File: src/rtl/rom_sample_streamer.sv
// ---------------------------------------------------------------------------
// rom_sample_streamer
//
// Purpose:
//   Reads signed audio samples from a synchronous sample ROM and hands them
//   to the audio codec write port. Pacing comes from the codec's
//   write_ready, not from a divided clock. The block supports:
//     - one-shot or looped playback
//     - a programmable address step for pitch/speed
//     - per-channel attenuation (arithmetic right shift)
//     - start/stop control with busy/done status
//
// Ports:
//   clock           : system clock
//   reset           : synchronous, active-high; overrides everything
//   start           : level; begins playback from address 0 when idle
//   stop            : aborts playback; wins over start
//   loop_en         : 1 = wrap around at DEPTH, 0 = stop after last sample
//   step            : address increment per sample (0 behaves as 1)
//   atten_l/atten_r : per-channel arithmetic right shift (0..15)
//   rom_addr        : ROM address, driven straight from the address register
//   rom_q           : ROM data, valid ROM_LAT cycles after rom_addr is sampled
//   write_ready     : codec FIFO can take a sample
//   write           : a sample is being offered (only while PRESENT)
//   writedata_left  : left-channel sample
//   writedata_right : right-channel sample
//   busy            : high in every state except IDLE
//   done            : one-cycle pulse when a one-shot playback finishes
//   o_dbg_state     : current FSM state (0 IDLE, 1 FETCH, 2 WAIT, 3 PRESENT)
//
// Handshake: a sample transfers on every rising clock edge where
// write && write_ready. Once write is raised, the data words stay
// stable until that transfer happens. write_ready may toggle freely and
// has no effect while write is low.
// ---------------------------------------------------------------------------
module rom_sample_streamer #(
    parameter int DATA_W  = 24,
    parameter int ADDR_W  = 16,
    parameter int DEPTH   = 48000,
    parameter int STEP_W  = 4,
    parameter int ROM_LAT = 1
) (
    input  logic              clock,
    input  logic              reset,
    input  logic              start,
    input  logic              stop,
    input  logic              loop_en,
    input  logic [STEP_W-1:0] step,
    input  logic [3:0]        atten_l,
    input  logic [3:0]        atten_r,
    output logic [ADDR_W-1:0] rom_addr,
    input  logic [DATA_W-1:0] rom_q,
    input  logic              write_ready,
    output logic              write,
    output logic [DATA_W-1:0] writedata_left,
    output logic [DATA_W-1:0] writedata_right,
    output logic              busy,
    output logic              done,
    output logic [1:0]        o_dbg_state
);

    typedef enum logic [1:0] {
        S_IDLE    = 2'd0,
        S_FETCH   = 2'd1,
        S_WAIT    = 2'd2,
        S_PRESENT = 2'd3
    } state_t;

    localparam int              CNT_W      = (ROM_LAT > 1) ? $clog2(ROM_LAT) : 1;
    localparam logic [CNT_W-1:0] L_CNT_LOAD = CNT_W'(ROM_LAT - 1);
    // DEPTH can be 2^ADDR_W, so all address arithmetic uses ADDR_W+1 bits.
    localparam logic [ADDR_W:0]  L_DEPTH    = (ADDR_W + 1)'(DEPTH);

    state_t                    r_state;
    state_t                    w_state_nxt;
    logic [ADDR_W-1:0]         r_addr;
    logic [CNT_W-1:0]          r_wait_cnt;
    logic [DATA_W-1:0]         r_left;
    logic [DATA_W-1:0]         r_right;
    logic                      r_done;

    logic [ADDR_W:0]           w_step_eff;
    logic [ADDR_W:0]           w_nxt;
    logic [ADDR_W:0]           w_wrap;
    logic                      w_abort;
    logic signed [DATA_W-1:0]  w_rom_s;
    logic signed [DATA_W-1:0]  w_shift_l;
    logic signed [DATA_W-1:0]  w_shift_r;

    // A step of 0 would stall on one address forever, so it is treated as 1.
    assign w_step_eff = (step == '0) ? (ADDR_W + 1)'(1) : (ADDR_W + 1)'(step);
    assign w_nxt      = {1'b0, r_addr} + w_step_eff;
    assign w_wrap     = w_nxt - L_DEPTH;
    assign w_abort    = stop && (r_state != S_IDLE);

    // The sample is signed, so the attenuation shifts must keep the sign.
    assign w_rom_s    = $signed(rom_q);
    assign w_shift_l  = w_rom_s >>> atten_l;
    assign w_shift_r  = w_rom_s >>> atten_r;

    // ---------------------------------------------------------------------
    // State register
    // ---------------------------------------------------------------------
    always_ff @(posedge clock) begin
        if (reset) begin
            r_state <= S_IDLE;
        end else begin
            r_state <= w_state_nxt;
        end
    end

    // ---------------------------------------------------------------------
    // Next-state logic
    // ---------------------------------------------------------------------
    always_comb begin
        w_state_nxt = r_state;
        case (r_state)
            S_IDLE: begin
                if (start && !stop) begin
                    w_state_nxt = S_FETCH;
                end
            end
            S_FETCH: begin
                w_state_nxt = S_WAIT;
            end
            S_WAIT: begin
                if (r_wait_cnt == '0) begin
                    w_state_nxt = S_PRESENT;
                end
            end
            S_PRESENT: begin
                if (write_ready) begin
                    if ((w_nxt < L_DEPTH) || loop_en) begin
                        w_state_nxt = S_FETCH;
                    end else begin
                        w_state_nxt = S_IDLE;
                    end
                end
            end
            default: begin
                w_state_nxt = S_IDLE;
            end
        endcase
        // An abort overrides any transition. A sample accepted in the same
        // cycle still counts as delivered.
        if (w_abort) begin
            w_state_nxt = S_IDLE;
        end
    end

    // ---------------------------------------------------------------------
    // Datapath registers: address, latency counter, sample words, done
    // ---------------------------------------------------------------------
    always_ff @(posedge clock) begin
        if (reset) begin
            r_addr     <= '0;
            r_wait_cnt <= '0;
            r_left     <= '0;
            r_right    <= '0;
            r_done     <= 1'b0;
        end else begin
            r_done <= 1'b0;
            if (w_abort) begin
                r_addr <= '0;
            end else begin
                case (r_state)
                    S_IDLE: begin
                        if (start && !stop) begin
                            r_addr <= '0;
                        end
                    end
                    S_FETCH: begin
                        r_wait_cnt <= L_CNT_LOAD;
                    end
                    S_WAIT: begin
                        if (r_wait_cnt != '0) begin
                            r_wait_cnt <= r_wait_cnt - 1'b1;
                        end else begin
                            r_left  <= w_shift_l;
                            r_right <= w_shift_r;
                        end
                    end
                    S_PRESENT: begin
                        if (write_ready) begin
                            if (w_nxt < L_DEPTH) begin
                                r_addr <= w_nxt[ADDR_W-1:0];
                            end else if (loop_en) begin
                                // A step of DEPTH or more is out of range. In
                                // that case restart at 0 instead of going out
                                // of bounds.
                                r_addr <= (w_wrap < L_DEPTH) ? w_wrap[ADDR_W-1:0] : '0;
                            end else begin
                                r_addr <= '0;
                                r_done <= 1'b1;
                            end
                        end
                    end
                    default: begin
                        r_addr <= '0;
                    end
                endcase
            end
        end
    end

    // ---------------------------------------------------------------------
    // Outputs
    // ---------------------------------------------------------------------
    always_comb begin
        rom_addr        = r_addr;
        write           = (r_state == S_PRESENT);
        busy            = (r_state != S_IDLE);
        done            = r_done;
        writedata_left  = r_left;
        writedata_right = r_right;
        o_dbg_state     = r_state;
    end

endmodule

File: config.mk
export PLATFORM = asap7
export DESIGN_NAME = rom_sample_streamer
export DESIGN_NICKNAME = d
export VERILOG_FILES = /design/src/rtl/rom_sample_streamer.sv
export SDC_FILE = /design/constraint.sdc
export NUM_CORES = 1
export LEC_CHECK = 0
export ABC_AREA = 1
export BUFFER_PORTS_ARGS = -buffer_cell BUFx2_ASAP7_75t_R
export CORE_MARGIN = 1
export CORE_UTILIZATION = 58
export CORNER = BC
export CTS_CLUSTER_SIZE = 30
export DETAILED_ROUTE_END_ITERATION = 6
export PLACE_DENSITY = 0.84
export RECOVER_POWER = 25
export SYNTH_ARGS = -nofsm -noshare
export SYNTH_HDL_FRONTEND = slang
export SYNTH_SLANG_ARGS = --single-unit
File: constraint.sdc
# times in ps, capacitances in fF
create_clock -name clock -period 310 [get_ports clock]
set_clock_uncertainty 10 [all_clocks]
set_input_delay 31 -clock clock [delete_from_list [all_inputs] [get_ports clock]]
set_output_delay 31 -clock clock [all_outputs]
set_load 2 [all_outputs]
==> results.md <==
* Status: complete, no violations
* Hold depth at 4
* Share of cells above drive strength 1 at 0.370
* WL/cell at roughly 1.8 µm
* Max Freq at between 3000 and 4000 MHz
* Post-synthesis sequential area ratio at 0.233
* Max VDD drop at between 0.003 and 0.004 V
* Yosys reg bits at between 60 and 70
* Static Leak at ~62 nW
* Clock Latency Late Sink at 46 ps
* Final worst path period share at 0.964
* Top FF cell, synth: DFFHQNx1
* WP data arrival at 323 ps
* Routed wire length at between 1.5 and 2 mm
* 1st-pass router iterations at 4
* Yosys synthesis warning count at 1
* Critical Path RT at around 330 ps
* Endpoints failing setup at 0
* Clk buf depth at 2
* Top post-synthesis cells by count: AO21x1, INVx1, AND2x2, DFFHQNx1, NOR2x1
* Synth Instances at roughly 760
* Rel. slew slack at 0.647
* Die W at 13.9 µm
* First-pass GRT wire length at roughly 2.8 mm
* Crit. End Element: flip-flop
* Port Buffers at 110
* Total GRT Usage at 0.110
* M4 Usage GRT at 0.0322
* Multi-input gate area at roughly 54 µm²
* Die area at just under 200 µm²
* Hold Path End: o_dbg_state[0]$_SDFFE_PP0P_
* Storage cell area at ~19 µm²
* ANT cells at 0
* Most Crowded Layer GR: M2
* Grt M3 use at 0.225
* Largest net degree at the start of global routing at 26
* M2 Use GR at 0.249
* Initial Util at 0.598
* Row Count at 43
* H-tree lvl count at 3
* CTS sink cnt at 66
* Worst-margin pin slew at approximately 110 ps
* Fin. Hold Viols at 0
* Switching pwr at between 0.0003 and 0.0004 W
* Hold wc startpoint: start
* R2R depth at 15
* Internal at 0.000662 W
* DP HPWL at about 1.4 mm
* Flop pwr share at 0.377
* DRC violations left at 0
* Crit Path Class: flip-flop to flip-flop
* Hold WS at roughly 2.3 ps
* Fillers at about 730
* Ys async rst share at 0
* Die height at between 10 and 15 µm
* Yosys top cell by area: DFFHQNx1
* Synth top area share at 0.233
* Most frequent cell after synthesis: AO21x1
* Max-slew violation count at 0
* Final setup margin at about 11 ps
* Antenna-violating nets left at 0
* Worst r2r dst: rom_addr[8]$_SDFFE_PP0P_
* Synth Cell Area at between 80 and 90 µm²
* Combinational share of power at 0.337
* # Max-Cap Violations at 0
* Worst hold path class: primary input to flip-flop
* CP Max Fanout at 4
* Main area contributors after synthesis: DFFHQNx1, AO21x1, AND2x2, NOR2x1, INVx1
* Grt ovf at 0
* Nets@finish at between 900 and 1000
* Post-Synthesis Net Count at between 800 and 900
* Clock slew at reported path FFs at ~16 ps
* Number of top-level pins at 111
* Reg2reg start: rom_addr[2]$_SDFFE_PP0P_
* CTS tree: built
* Vias at 6750
* Clock power share at 0.286
* Internal reg-to-reg setup slack at 11 ps
* Root buffer cell: BUFx4
* Minimum clock period at between 200 and 300 ps
* Core area at about 140 µm²
* CP Launch Type: flip-flop
* Power per cell area at a little over 10000 nW/µm²
* Inserted Clock Buffers at 9
* Number of global-route vias before repair at around 6200
* Iter 0 DRT Violations at 100
* Vias per inst at 7.05
* Switching Share at 0.315
* Syn avg cell area at around 0.11 µm²
* Final GP Congestion at between 0.5 and 0.6
* P&R area growth vs syn at 14.0%
* Dpl ws at -4.96 ps
* Post-synth cell types at 33
[power by group through the flow]
stage	combinational (W)	sequential (W)	clock, W
finish	0.000325	0.000364	0.000276
global route	0.000339	0.000365	0.000287
CTS	0.000324	0.000364	0.000276
detailed placement	0.000323	0.000376	0
global placement	0.000320	0.000376	0
floorplan	0.000262	0.000375	0
[cell type report]
class	count	area share
sequential	66	0.205
multi-input combinational	536	0.579
inverter	115	0.0549
timing repair buffer	139	0.113
tap	86	0.0267
clock buffer	15	0.0212
[flip-flops by register name, indices dropped and copies added (netlist names)]
signal,cells
writedata_left,24
writedata_right,23
rom_addr,16
o_dbg_state,2
done,1
[worst max-delay path by stage]
stage | slack (ps) | start | to | depth (start not counted)
6_report | 11 | rom_addr[2]$_SDFFE_PP0P_ | rom_addr[8]$_SDFFE_PP0P_ | 15
5_1_grt | -0.7 | rom_addr[3]$_SDFFE_PP0P_ | rom_addr[0]$_SDFFE_PP0P_ | 15
4_1_cts | 4 | rom_addr[3]$_SDFFE_PP0P_ | rom_addr[0]$_SDFFE_PP0P_ | 15
3_5_place_dp | -5 | rom_addr[3]$_SDFFE_PP0P_ | rom_addr[5]$_SDFFE_PP0P_ | 14
3_3_place_gp | 5 | rom_addr[3]$_SDFFE_PP0P_ | rom_addr[5]$_SDFFE_PP0P_ | 14
2_1_floorplan | 13 | rom_addr[3]$_SDFFE_PP0P_ | rom_addr[5]$_SDFFE_PP0P_ | 13
[layer usage]
layer | share of wire | up-vias | wire length (µm)
M4 | 0.11 | 59 | 196
M5 | 0.031 | 0 | 55
M3 | 0.49 | 423 | 859
M1 | - | 2716 | -
M6 | 0 | 0 | 0
M7 | 0 | - | 0
M2 | 0.37 | 3552 | 650
[per-stage QoR]
step	setup TNS (ps)	cell area, µm²	power (W)	utilization	std cells
2_1_floorplan	0	82.5	0.000637	-	764
3_3_place_gp	0	91.3	0.000695	0.662	934
3_5_place_dp	-46.2	91.3	0.000699	0.662	934
4_1_cts	0	93.6	0.000965	0.679	953
5_1_grt	-0.710	94.0	0.000991	0.682	957
6_report	0	94.0	0.000966	0.682	957
[cells by family after synthesis]
family / Yosys count / synth area share
flops: 66 / 0.233
buf+inv: 162 / 0.107
simple gates: 238 / 0.262
xor+xnor: 15 / 0.0297
compound gates: 283 / 0.368
[worst max-delay path, cell delays in order, from the launching register on]
cell and delay [ps]:
DFFHQNx2 51, INVx3 11, NAND2x1 12, NAND2x1 12, OAI21x1 13, OAI21x1 20
NAND2x2 18, OAI21x1 13, NAND2x2 15, OAI21x1 15, NAND2x2 16, OAI21x1 17
BUFx6f 18, BUFx3 14, AO21x1 18, OAI22x1 10
[cell usage in the layout (no fill, tap or decap), types with 4 or more instances in the layout]
master	instances
OA21x2	33
NOR2x1	64
AO22x1	19
AND2x2	93
BUFx4	9
XOR2x2	9
BUFx3	25
OA211x2	13
DFFHQNx1	64
BUFx2	114
AOI21x1	31
INVx1	109
AOI221x1	16
OR2x2	6
AND3x1	6
NAND3x1	6
OAI21x1	22
BUFx12	4
NAND2x1	54
AO21x1	139
[what timing repair did]
item	CTS	global route
hold buffers	2	0
setup buffers	2	4
pin swaps	2	2
setup endpoints to repair	15	16
resized for setup	2	0
endpoints found under the hold margin	2	0
Note: power is estimated with default switching activity, not from simulation.
